### src/rtl/excl_pkg.sv
// Shared types and limits for the exclusive-access sequencer.
// Included by excl_seq and its testbench.
package excl_pkg;

    localparam int STATE_W     = 3;
    localparam int TIMEOUT_DEF = 15;
    localparam int RETRY_MAX   = 3;
    localparam int WCNT_W      = 8;
    localparam int RCNT_W      = 2;
    localparam int HCNT_W      = 4;

    typedef enum logic [STATE_W-1:0] {
        IDLE,
        ARM,
        WAIT,
        HOLD,
        CLEAR,
        DRAIN
    } state_t;

    function automatic logic [WCNT_W-1:0] sat_inc(
        input logic [WCNT_W-1:0] v,
        input logic [WCNT_W-1:0] max
    );
        return (v >= max) ? max : v + 1'b1;
    endfunction

endpackage

### src/rtl/bit_sync.sv
// Multi-flop synchronizer for asynchronous inputs.
// Synchronous active-low clear of every stage.
module bit_sync #(
    parameter int WIDTH = 1,
    parameter int DEPTH = 2
) (
    input  logic             clk,
    input  logic             rst,
    input  logic [WIDTH-1:0] d,
    output logic [WIDTH-1:0] q
);

    logic [WIDTH-1:0] stg [DEPTH];

    always_ff @(posedge clk) begin
        if (!rst) begin
            for (int i = 0; i < DEPTH; i++) stg[i] <= '0;
        end else begin
            stg[0] <= d;
            for (int i = 1; i < DEPTH; i++) stg[i] <= stg[i-1];
        end
    end

    assign q = stg[DEPTH-1];

endmodule

### src/rtl/excl_seq.sv
// Two-client exclusive-access sequencer driving an external
// set/reset arbitration latch and granting the winner.
module excl_seq
    import excl_pkg::*;
#(
    parameter int SYNC_STAGES = 2,
    parameter int TIMEOUT     = TIMEOUT_DEF
) (
    input  logic       clk,
    input  logic       rst,
    input  logic       req_a,
    input  logic       req_b,
    input  logic [3:0] hold_len,
    input  logic [1:0] x,
    output logic       sa,
    output logic       sb,
    output logic       lrst,
    output logic       gnt_a,
    output logic       gnt_b,
    output logic       busy,
    output logic       err
);

    localparam logic [WCNT_W-1:0] TMO_LAST = WCNT_W'(TIMEOUT - 1);
    localparam logic [RCNT_W-1:0] RTY_LAST = RCNT_W'(RETRY_MAX);

    logic [1:0] xs;

    state_t state_q, state_d;
    logic   cap_a_q, cap_a_d;
    logic   cap_b_q, cap_b_d;
    logic   own_b_q, own_b_d;
    logic   err_q, err_d;
    logic   ccnt_q, ccnt_d;
    logic   sa_q, sa_d;
    logic   sb_q, sb_d;
    logic   lrst_q, lrst_d;
    logic   own_req, in_aw;

    logic [HCNT_W-1:0] hcnt_q, hcnt_d;
    logic [WCNT_W-1:0] wcnt_q, wcnt_d;
    logic [RCNT_W-1:0] rcnt_q, rcnt_d;

    bit_sync #(
        .WIDTH (2),
        .DEPTH (SYNC_STAGES)
    ) u_xsync (
        .clk (clk),
        .rst (rst),
        .d   (x),
        .q   (xs)
    );

    assign own_req = own_b_q ? req_b : req_a;

    always_comb begin
        state_d = state_q;
        cap_a_d = cap_a_q;
        cap_b_d = cap_b_q;
        own_b_d = own_b_q;
        err_d   = err_q;
        hcnt_d  = hcnt_q;
        wcnt_d  = wcnt_q;
        rcnt_d  = rcnt_q;
        ccnt_d  = 1'b0;
        unique case (state_q)
            IDLE: begin
                wcnt_d = '0;
                rcnt_d = '0;
                if (req_a || req_b) begin
                    cap_a_d = req_a;
                    cap_b_d = req_b;
                    state_d = ARM;
                end
            end
            ARM: begin
                wcnt_d  = '0;
                state_d = WAIT;
            end
            WAIT: begin
                unique case (xs)
                    2'b10: begin
                        own_b_d = 1'b0;
                        hcnt_d  = hold_len;
                        state_d = HOLD;
                    end
                    2'b01: begin
                        own_b_d = 1'b1;
                        hcnt_d  = hold_len;
                        state_d = HOLD;
                    end
                    2'b11: begin
                        err_d   = 1'b1;
                        state_d = CLEAR;
                    end
                    default: begin
                        if (wcnt_q >= TMO_LAST) begin
                            err_d   = 1'b1;
                            state_d = CLEAR;
                        end else begin
                            wcnt_d = sat_inc(wcnt_q, TMO_LAST);
                        end
                    end
                endcase
            end
            HOLD: begin
                // Owner withdrawal ends the hold immediately.
                if (!own_req || hcnt_q == '0) begin
                    state_d = CLEAR;
                end else begin
                    hcnt_d = hcnt_q - 1'b1;
                end
            end
            CLEAR: begin
                if (ccnt_q) state_d = DRAIN;
                else        ccnt_d  = 1'b1;
            end
            DRAIN: begin
                if (xs == 2'b00) begin
                    state_d = IDLE;
                end else if (rcnt_q >= RTY_LAST) begin
                    err_d   = 1'b1;
                    state_d = IDLE;
                end else begin
                    rcnt_d  = rcnt_q + 1'b1;
                    state_d = CLEAR;
                end
            end
            default: state_d = IDLE;
        endcase
    end

    // Latch-side outputs are registered from the next state.
    assign in_aw  = (state_d == ARM) || (state_d == WAIT);
    assign sa_d   = in_aw && cap_a_d;
    assign sb_d   = in_aw && cap_b_d;
    assign lrst_d = (state_d == CLEAR);

    always_ff @(posedge clk) begin
        if (!rst) begin
            state_q <= IDLE;
            cap_a_q <= 1'b0;
            cap_b_q <= 1'b0;
            own_b_q <= 1'b0;
            err_q   <= 1'b0;
            ccnt_q  <= 1'b0;
            hcnt_q  <= '0;
            wcnt_q  <= '0;
            rcnt_q  <= '0;
            sa_q    <= 1'b0;
            sb_q    <= 1'b0;
            lrst_q  <= 1'b1;
        end else begin
            state_q <= state_d;
            cap_a_q <= cap_a_d;
            cap_b_q <= cap_b_d;
            own_b_q <= own_b_d;
            err_q   <= err_d;
            ccnt_q  <= ccnt_d;
            hcnt_q  <= hcnt_d;
            wcnt_q  <= wcnt_d;
            rcnt_q  <= rcnt_d;
            sa_q    <= sa_d;
            sb_q    <= sb_d;
            lrst_q  <= lrst_d;
        end
    end

    assign sa    = sa_q;
    assign sb    = sb_q;
    assign lrst  = lrst_q;
    assign err   = err_q;
    assign busy  = (state_q != IDLE);
    assign gnt_a = (state_q == HOLD) && !own_b_q && req_a;
    assign gnt_b = (state_q == HOLD) &&  own_b_q && req_b;

endmodule

### config.mk
export PLATFORM = asap7
export DESIGN_NAME = excl_seq
export DESIGN_NICKNAME = d
export VERILOG_FILES = /design/src/rtl/excl_pkg.sv /design/src/rtl/bit_sync.sv /design/src/rtl/excl_seq.sv
export SDC_FILE = /design/constraint.sdc
export NUM_CORES = 1
export LEC_CHECK = 0
export BUFFER_PORTS_ARGS = -buffer_cell BUFx4_ASAP7_75t_R
export CORE_AREA = 1 1 7.3 7.5
export CORNER = TC
export CTS_BUF_LIST = BUFx4_ASAP7_75t_R BUFx8_ASAP7_75t_R BUFx16f_ASAP7_75t_R
export DETAILED_ROUTE_END_ITERATION = 8
export DIE_AREA = 0 0 8.3 8.5
export HOLD_SLACK_MARGIN = 6.0
export PLACE_DENSITY = 0.87
export SKIP_LAST_GASP = 1
export SYNTH_ARGS = -nofsm -noshare
export SYNTH_HDL_FRONTEND = slang
export SYNTH_SLANG_ARGS = --single-unit
### constraint.sdc
# times in ps, capacitances in fF
create_clock -name clk -period 264 [get_ports clk]
set_input_delay 13.2 -clock clk [delete_from_list [all_inputs] [get_ports clk]]
set_output_delay 13.2 -clock clk [all_outputs]
set_load 1 [all_outputs]
==> results of run 1 <==
==> path summary, 6_finish.rpt <==
kind | startpoint | to | slack (ps)
min | hold_len[3] | hcnt_q[3] | 11
min reg2reg | u_xsync.stg[0][1] | u_xsync.stg[0][3] | 47
max | state_q[2] | hcnt_q[0] | 14
max reg2reg | state_q[2] | hcnt_q[0] | 14
==> area by class of cell <==
type,count,area share [%]
inverters,14,2.52
clock inverters,2,0.469
repair buffers,30,11.1
well taps,46,5.40
multi-input cells,106,43.1
flip-flops and latches,29,34.0
clock buffers,6,3.35
==> flip-flops by register name, summed over array words and instances, names as in the netlist <==
| signal | cells |
|---|---|
| cap_b_q | 1 |
| ccnt_q | 1 |
| own_b_q | 1 |
| lrst | 1 |
| sa | 1 |
| sb | 1 |
| u_xsync.stg | 4 |
| cap_a_q | 1 |
| hcnt_q | 4 |
| err | 1 |
| rcnt_q | 2 |
| state_q | 3 |
| wcnt_q | 8 |
==> cells by family after synthesis <==
kind of cell | after synthesis | share of synthesized area (%)
AOI/OAI and AO/OA | 38 | 20.2
and+or+nand+nor | 63 | 27.1
xor gates and xnor gates | 5 | 3.91
buffers and inverters | 23 | 8.30
DFF | 29 | 40.4
==> stage by stage <==
step	util (%)	worst slack [ps]	area [um^2]
after floorplan	-	18.9	20.9
after global placement	60.1	21.1	23.4
after detailed placement	60.1	14.8	23.4
after CTS	63.9	13.8	24.8
after global routing	63.9	7.13	24.8
final	63.9	13.8	24.8
==> worst reg2reg max path, stage by stage, from the launching register on <==
cell      delay [ps]
DFFHQNx1          77
INVx2             25
OR3x1             38
OA33x2            47
AO21x1            27
OA211x2           31
==> Yosys cell counts, types with 3 or more instances <==
cell and count:
OR4x1 3, NOR2x1 25, AND4x1 5, NAND2x1 7, AND2x2 8, BUFx6f 5, AND3x1 4, OA211x2 4
XNOR2x2 3, OAI21x1 7, AO21x1 8, AO32x1 5, DFFHQNx1 29, OR3x1 7, AOI21x1 3, OA21x2 6
INVx1 13
==> report_power, final <==
group	switching (mW)	internal, mW	leakage (nW)	total, mW
sequential	0.00641	0.142	6.43	0.149
combinational	0.0435	0.0425	14.9	0.0860
clock	0.0477	0.0615	1.21	0.109
==> per-layer routing <==
layer	vias up	share of wire, %	GRT usage, %
M7	-	0	0
M6	0	0	0
M5	0	2.3	2.31
M4	11	11	3.22
M3	75	49	13.7
M2	741	37	13.5
M1	596	-	-
==> cells in the final DEF, fill, tap and decap left out, drive strengths merged <==
master	instances
AND2	8
OR5	1
OR3	7
AO32	5
INV	16
OR2	2
OR4	3
OA33	2
OA211	4
AO21	8
XNOR2	4
OA21	6
DFFHQN	29
AND4	5
XOR2	1
NOR2	25
BUF	36
AO22	2
AOI21	3
OAI21	7
AND3	5
OAI22	1
NAND2	7
==> flow_summary.json, run 1 <==
{
  "drtIter0Drc": 30,
  "dr.pass1.iters": 2,
  "slowest_stage": "DFFHQNx1",
  "syn_inst": 158,
  "tightest_slew_ps": 87.3,
  "wirelength_um": 343,
  "syn_nets": 168,
  "hold_viol": 0,
  "fmax_mhz": 4000,
  "vias": 1423,
  "yosysTopAreaCellShare_pct": 40.4,
  "netlist_area_um2": 20.9,
  "vias_per_cell": 6.11,
  "maxCapViolations": 0,
  "cp_cell_sequence": "INVx2 -> OR3x1 -> OA33x2 -> AO21x1 -> OA211x2",
  "dieHeight_um": 8.50,
  "dr_wl_m3_um": 169,
  "arrival_ps": 300,
  "min_path_cells": 3,
  "ant_nets": 0,
  "async_reset_ff_share_pct": 0,
  "cts_buffer_depth": 2,
  "crit_required_ps": 313,
  "hold_ws_ps": 11.1,
  "worstSkewPairLatency_ps": 55,
  "endpoint_kind": "flip-flop",
  "num_antenna_cells": 0,
  "grt_pass1_vias": 1409,
  "grt_pass1_wl_um": 584,
  "dp.cells": 218,
  "finClkSkew_ps": 3.41,
  "grt_max_degree": 16,
  "period_minus_slack_ps": 250,
  "clk_pin_slew_ps": 21,
  "coreArea_um2": 38.9,
  "htreeDepth": 2,
  "final_cells": 233,
  "drive_above_1_share_pct": 35.3,
  "worstRegToRegCells": 5,
  "ir_drop_v": 0.00530,
  "multi_input_area_um2": 10.7,
  "root_buffer": "BUFx4",
  "ctsResizeCount": 0,
  "wl_m4_um": 38,
  "io_pins": 17,
  "syn_to_final_growth_pct": 18.8,
  "numCtsBuffers": 5,
  "netlist_top_cells_area": "DFFHQNx1 (40%), NOR2x1 (10%), OAI21x1 (3.9%)",
  "synth_flop_cell": "DFFHQNx1",
  "rsz0062_at_grt": "false",
  "path_buf_inv": 1,
  "fin_total_pwr_mw": 0.344,
  "report.final.slew_viol_count": 0,
  "cp.depth": 5,
  "fillers": 205,
  "finalSetupViolCount": 0,
  "ys_ff_latch": 29,
  "synth_cell_type_count": 28,
  "die-area_um2": 70.6,
  "wl_m2_um": 127,
  "fin_crit_sh_pct": 94.8,
  "startpoint_type": "flip-flop",
  "cts_setup_buffers": 0,
  "cts_sinks": 29,
  "portBuffers": 16,
  "die_w_um": 8.30,
  "initial_core_util_pct": 53.7,
  "cts_tree": "built",
  "worst-path-max-fanout": 7,
  "ys_seq_area_share_pct": 40.4,
  "seqCellArea_um2": 8.46,
  "status": "finished clean",
  "grt_usage_pct": 6.69,
  "wl_per_cell_um": 1.47,
  "num_rows": 23,
  "dp_hpwl_um": 265,
  "cp_top_family": "compound AO/OA/AOI/OAI gates",
  "critical_path.max_stage_delay_ps": 77,
  "hold_path_class": "in2reg",
  "yosys_warnings": 1,
  "fin_setup_tns_ps": 0,
  "drc": 0,
  "synth_top_area_cell": "DFFHQNx1",
  "grt-ovfl-total": 0,
  "leakage_nw": 22.5,
  "postCtsHoldBufs": 7,
  "relSlewSlack_pct": 72.7,
  "gp_congestion": 0.503,
  "postSynthAreaPerCell_um2": 0.132,
  "crit_type": "reg2reg",
  "p_per_area_nw_per_um2": 13800,
  "layout.nets": 196
}
Power figures use the tool's default switching activity.
==> inputs of run 2 (changes only) <==
Settings changed: CORE_AREA 1 1 7.3 7.5 to 1 1 5.8 9.4, DIE_AREA 0 0 8.3 8.5 to 0 0 6.8 10.4, PLACE_DENSITY 0.87 to 0.86, SYNTH_HIERARCHICAL from default to 1, SYNTH_MINIMUM_KEEP_SIZE from default to 0.
Clock period 264 ps to 245 ps, I/O delays scaled along.
==> flow_summary.json, run 2 <==
{
  "status": "finished clean",
  "setup_slack_ps": 2.61,
  "grt-ovfl-total": 0,
  "final_util_pct": 74.0,
  "drive_above_1_share_pct": 53.1,
  "numCtsBuffers": 5,
  "ys_seq_area_share_pct": 41.4,
  "netlist_top_cells_area": "DFFHQNx1 (41%), OA21x2 (7.5%), AND2x2 (5.1%)",
  "min_path_cells": 4,
  "drc": 0,
  "dr.pass1.iters": 2,
  "maxCapViolations": 0,
  "dpl-instance-area_um2": 25.9,
  "die-area_um2": 70.7,
  "wl_m4_um": 33,
  "design_area_um2": 28.5,
  "ys_ff_latch": 29,
  "layout_commonest_cell": "BUFx3",
  "pre_cts_slack_ps": -4.27,
  "vias": 1567,
  "cts_buffer_depth": 2,
  "hold_path_class": "in2reg",
  "arrival_ps": 283,
  "num_antenna_cells": 0,
  "finClkSkew_ps": 2.60,
  "min_to": "cap_a_q",
  "wl_per_cell_um": 1.38,
  "hold_viol": 0,
  "relSlewSlack_pct": 78.3,
  "ant_nets": 0,
  "synth_common_cells": "DFFHQNx1 (29), INVx1 (16), OA21x2 (15)",
  "cp_top_family": "simple AND/OR/NAND/NOR gates",
  "worstRegToRegCells": 6,
  "top_regs": "wcnt_q x8, hcnt_q x4, u_xsync/stg x4",
  "portBuffers": 16,
  "largest_reg_flops": 8,
  "async_reset_ff_share_pct": 0,
  "htreeDepth": 2,
  "grt_pass1_wl_um": 646,
  "wl_m2_um": 115,
  "dieHeight_um": 10.4,
  "crit_required_ps": 286,
  "fin_crit_sh_pct": 98.9,
  "drtIter0Drc": 17,
  "clk_pin_slew_ps": 18,
  "ir_drop_v": 0.00433,
  "tightest_slew_ps": 69.4,
  "dr_wl_m3_um": 232,
  "wirelength_um": 394,
  "yosys_warnings": 33,
  "postSynthAreaPerCell_um2": 0.128,
  "die_w_um": 6.80,
  "r2r_end": "sa",
  "syn_to_final_growth_pct": 39.6,
  "slowest_stage": "DFFHQNx1",
  "dp.cells": 259,
  "coreArea_um2": 38.5,
  "endpoint_kind": "flip-flop",
  "cts_tree": "built",
  "final_cells": 286,
  "fmax_mhz": 4130,
  "grt_pass1_vias": 1628,
  "startpoint_type": "flip-flop",
  "synth_top_area_cell": "DFFHQNx1",
  "report.final.slew_viol_count": 0,
  "num_rows": 30,
  "synth_flop_cell": "DFFHQNx1",
  "root_buffer": "BUFx4",
  "initial_core_util_pct": 53.0,
  "final_cell_mix": "BUFx3 (34), DFFHQNx1 (28), BUFx4 (22)",
  "regToRegSetupSlack_ps": 3,
  "grt_max_degree": 20,
  "yosysTopAreaCellShare_pct": 41.4,
  "top_layer": "M5",
  "cts_sinks": 29,
  "worst-path-max-fanout": 4,
  "path_buf_inv": 2,
  "syn_nets": 169,
  "hold_start": "req_a",
  "rr_startpoint": "state_q[0]",
  "io_pins": 17,
  "dp_hpwl_um": 293,
  "crit_type": "reg2reg",
  "largest_register": "wcnt_q",
  "period_minus_slack_ps": 242,
  "yosysMostFrequentCell": "DFFHQNx1",
  "vias_per_cell": 5.48,
  "critical_path.max_stage_delay_ps": 62,
  "netlist_area_um2": 20.4,
  "cp_cell_sequence": "BUFx3 -> BUFx6f -> AND5x1 -> OA21x2 -> OA222x2 -> AND3x2",
  "synth_cell_type_count": 29,
  "layout.nets": 235,
  "worstSkewPairLatency_ps": 53,
  "syn_inst": 159,
  "leakage_nw": 29.8,
  "p_per_area_nw_per_um2": 12900,
  "gp_congestion": 0.484,
  "finalSetupViolCount": 0,
  "grt_usage_pct": 7.36,
  "rsz0062_at_grt": "true"
}
## run 2: cell count changes after synthesis, sizes merged, moves of 5 or more
cell / before / now
OA21: 6 / 15
AND3: 5 / 13
NOR2: 25 / 10
NAND2: 7 / 12
OAI21: 7 / 2
INV: 14 / 19
## run 2: per-stage QoR
stage	power, mW	hold slack (ps)	TNS, ps
2_1_floorplan	0.222	14.3	-0.349
3_3_place_gp	0.248	42.8	-1.16
3_5_place_dp	0.250	43.2	-6.36
4_1_cts	0.365	15.5	0
5_1_grt	0.377	14.9	-5.75
6_report	0.368	15.4	0
## run 2: worst max path at each step
stage                     from        end  slack, ps  cells after the start
finish              state_q[0]         sa          3                      6
global placement    state_q[2]  wcnt_q[3]         -1                      5
detailed placement  state_q[2]  wcnt_q[3]         -4                      5
CTS                 state_q[2]      gnt_a        0.9                      4
global route        state_q[0]         sb         -3                      6
floorplan           state_q[0]  wcnt_q[3]       -0.3                      5
## run 2: where the power goes
group	switching, mW	leakage [nW]	total [mW]	internal, mW
Clock	0.0452	1.07	0.110	0.0645
Sequential	0.00418	6.48	0.156	0.152
Combinational	0.0442	22.2	0.102	0.0581
Total	0.0935	29.8	0.368	0.274
## run 2: logic make-up after synthesis
| logic type | count (synthesis) | synth area share, % |
|---|---|---|
| XOR/XNOR | 2 | 1.64 |
| AO/OA/AOI/OAI | 40 | 21.0 |
| AND/OR/NAND/NOR | 63 | 28.4 |
| buffers and inverters | 25 | 7.50 |
| flip-flops | 29 | 41.4 |
## run 2: layer usage
| metal | up-vias | global-route usage, % |
|---|---|---|
| M1 | 664 | - |
| M2 | 817 | 11.9 |
| M3 | 73 | 17.4 |
| M4 | 13 | 3.06 |
| M5 | 0 | 2.70 |
| M6 | 0 | 0 |
| M7 | - | 0 |
## run 2: layout make-up
cell class | instances | area [um^2]
Fill cell | 184 | 10.0
Multi-Input combinational cell | 105 | 10.5
Tap cell | 60 | 1.75
Inverter | 19 | 0.904
Clock buffer | 8 | 0.889
Sequential cell | 29 | 8.47
Timing Repair Buffer | 65 | 6.01
## run 2: repair_timing
item                       CTS  global route
setup buffers                4             4
hold endpoints to repair    18             0
resized for setup            2             6
pin swaps                    1             8
hold buffers                11             0
setup endpoints to repair    4             9
## run 2: worst register-to-register path, stage by stage, from the launching register on
cell,delay [ps]
DFFHQNx1,62
BUFx3,26
BUFx6f,17
AND5x1,38
OA21x2,25
OA222x2,35
AND3x2,28
==> inputs of run 3 (changes only) <==
Settings changed: ABC_AREA from default to 1, CORE_AREA 1 1 5.8 9.4 to 1 1 6 9.8, DIE_AREA 0 0 6.8 10.4 to 0 0 7 10.8, SLEW_MARGIN from default to 20.
Clock period 245 ps to 280 ps, I/O delays scaled along.
==> flow_summary.json, run 3 <==
{
  "fin_setup_tns_ps": 0,
  "vias": 1432,
  "layout.nets": 217,
  "ys_ff_latch": 29,
  "netlist_area_um2": 22.6,
  "synth_flop_cell": "DFFHQNx1",
  "clk_pin_slew_ps": 21,
  "portBuffers": 16,
  "ir_drop_v": 0.00400,
  "endpoint_kind": "primary output",
  "yosys_warnings": 33,
  "synth_common_cells": "DFFHQNx1 (29), NAND2x1 (23), INVx1 (21)",
  "finalSetupViolCount": 0,
  "cp_cell_sequence": "NAND3x2 -> BUFx3 -> NOR2x1 -> BUFx4",
  "path_buf_inv": 2,
  "dp_hpwl_um": 279,
  "slowest_stage": "DFFHQNx1",
  "cp_top_family": "flip-flops",
  "htreeDepth": 2,
  "critical_path.max_stage_delay_ps": 83,
  "postSynthAreaPerCell_um2": 0.130,
  "setup_slack_ps": 14.1,
  "layout_commonest_cell": "DFFHQNx1",
  "cts_sinks": 29,
  "crit_required_ps": 266,
  "largest_register": "wcnt_q",
  "worst-path-max-fanout": 11,
  "drtIter0Drc": 29,
  "yosysTopAreaCellShare_pct": 37.5,
  "grt-ovfl-total": 0,
  "synth_top_area_cell": "DFFHQNx1",
  "postCtsHoldBufs": 10,
  "top_regs": "wcnt_q x8, hcnt_q x4, u_xsync/stg x4",
  "hold_ws_ps": 8.02,
  "grt_pass1_wl_um": 610,
  "relSlewSlack_pct": 74.5,
  "num_antenna_cells": 0,
  "ant_nets": 0,
  "rsz0062_at_grt": "false",
  "drive_above_1_share_pct": 35.6,
  "wl_per_cell_um": 1.29,
  "hold_viol": 0,
  "async_reset_ff_share_pct": 0,
  "root_buffer": "BUFx4",
  "leakage_nw": 23.9,
  "syn_to_final_growth_pct": 22.2,
  "dr_wl_m3_um": 210,
  "drc": 0,
  "final_cell_mix": "DFFHQNx1 (29), NAND2x1 (23), INVx1 (21), BUFx4 (21), NOR2x1 (14)",
  "arrival_ps": 252,
  "finClkSkew_ps": 3.21,
  "startpoint_type": "flip-flop",
  "vias_per_cell": 5.26,
  "yosysMostFrequentCell": "DFFHQNx1",
  "coreArea_um2": 42.9,
  "grt_max_degree": 17,
  "cts_buffer_depth": 2,
  "crit_type": "reg2out",
  "wl_m4_um": 17,
  "gp_congestion": 0.496,
  "ctsResizeCount": 0,
  "io_pins": 17,
  "initial_core_util_pct": 52.5,
  "die-area_um2": 75.6,
  "cts_setup_buffers": 0,
  "pre_cts_slack_ps": 23.6,
  "status": "finished clean",
  "dieHeight_um": 10.8,
  "maxCapViolations": 0,
  "dr.pass1.iters": 2,
  "fmax_mhz": 3760,
  "wirelength_um": 350,
  "num_rows": 32,
  "netlist_top_cells_area": "DFFHQNx1 (37%), NAND2x1 (8.9%), AOI21x1 (5.7%)",
  "wl_m2_um": 110,
  "hold_path_class": "in2reg",
  "grt_pass1_vias": 1500,
  "period_minus_slack_ps": 266,
  "cts_tree": "built",
  "numCtsBuffers": 5,
  "p_per_area_nw_per_um2": 11300,
  "die_w_um": 7,
  "syn_inst": 173,
  "worstSkewPairLatency_ps": 54,
  "fillers": 242,
  "largest_reg_flops": 8,
  "tightest_slew_ps": 81.7,
  "ys_seq_area_share_pct": 37.5,
  "syn_nets": 183,
  "synth_cell_type_count": 31,
  "grt_usage_pct": 6.43,
  "fin_crit_sh_pct": 94.9,
  "report.final.slew_viol_count": 0
}
==> run 3: changes by cell type in the layout (fill, tap and decap cells not counted), moves of 4 or more <==
cell	delta
AND4x1	-4
BUFx6f	-4
AOI21x1	+4
AND2x2	-6
NAND2x1	+11
NOR2x1	+4
AND3x2	-4
INVx1	+7
XOR2x2	+4
BUFx3	-28
OAI21x1	+5
OA21x2	-10
OR2x2	-4
NOR3x1	+4
==> run 3: area by class of cell <==
cell class	instances	area (um^2)	share of cell area (%)
clock buffers	5	0.510	1.85
flip-flops and latches	29	8.46	30.7
inverters	27	1.34	4.87
repair buffers	32	2.89	10.5
clock inverters	3	0.204	0.740
well taps	64	1.87	6.77
multi-input cells	112	12.3	44.6
==> run 3: stage by stage <==
stage | utilization, % | instances | instance area [um^2] | power [mW]
CTS | 64.2 | 272 | 27.6 | 0.313
detailed placement | 60.9 | 254 | 26.1 | 0.233
global route | 64.2 | 272 | 27.6 | 0.321
finish | 64.2 | 272 | 27.6 | 0.311
global placement | 60.9 | 254 | 26.1 | 0.232
floorplan | - | 173 | 22.6 | 0.214
==> run 3: worst reg2reg max path: cells and delay by family, from the launching register on <==
| family | cells | stage delay (ps) |
|---|---|---|
| DFF | 1 | 81 |
| buffers and inverters | 1 | 19 |
| and+or+nand+nor | 5 | 144 |
==> run 3: logic make-up (layout without fill, tap and decap cells) <==
kind of cell / count (synthesis) / in the layout / synth area share (%)
AOI/OAI and AO/OA: 36 / 36 / 17.2
xor gates and xnor gates: 5 / 5 / 3.56
buffers and inverters: 32 / 67 / 7.95
DFF: 29 / 29 / 37.5
and+or+nand+nor: 71 / 71 / 33.8
==> run 3: final timing paths <==
check / from / endpoint / slack, ps / cells after the start
worst max register to register: state_q[1] / wcnt_q[5] / 23 / 6
worst max-delay path: state_q[2] / gnt_a / 14 / 4
worst min-delay path: hold_len[0] / hcnt_q[0] / 8 / 3
worst min register to register: err / err / 53 / 1
==> run 3: report_power, final <==
group / switching (mW) / internal (mW) / leakage [nW]
Combinational: 0.0507 / 0.0382 / 16.7
Sequential: 0.00651 / 0.134 / 6.43
Clock: 0.0454 / 0.0360 / 0.801
Total: 0.103 / 0.208 / 23.9
==> run 3: routing by layer <==
layer	up-vias	GRT usage [%]	share of wire [%]
M3	43	15.7	60
M6	0	0	0
M2	762	10.1	31
M5	0	2.85	3.4
M1	614	-	-
M4	13	2.19	4.9
M7	-	0	0
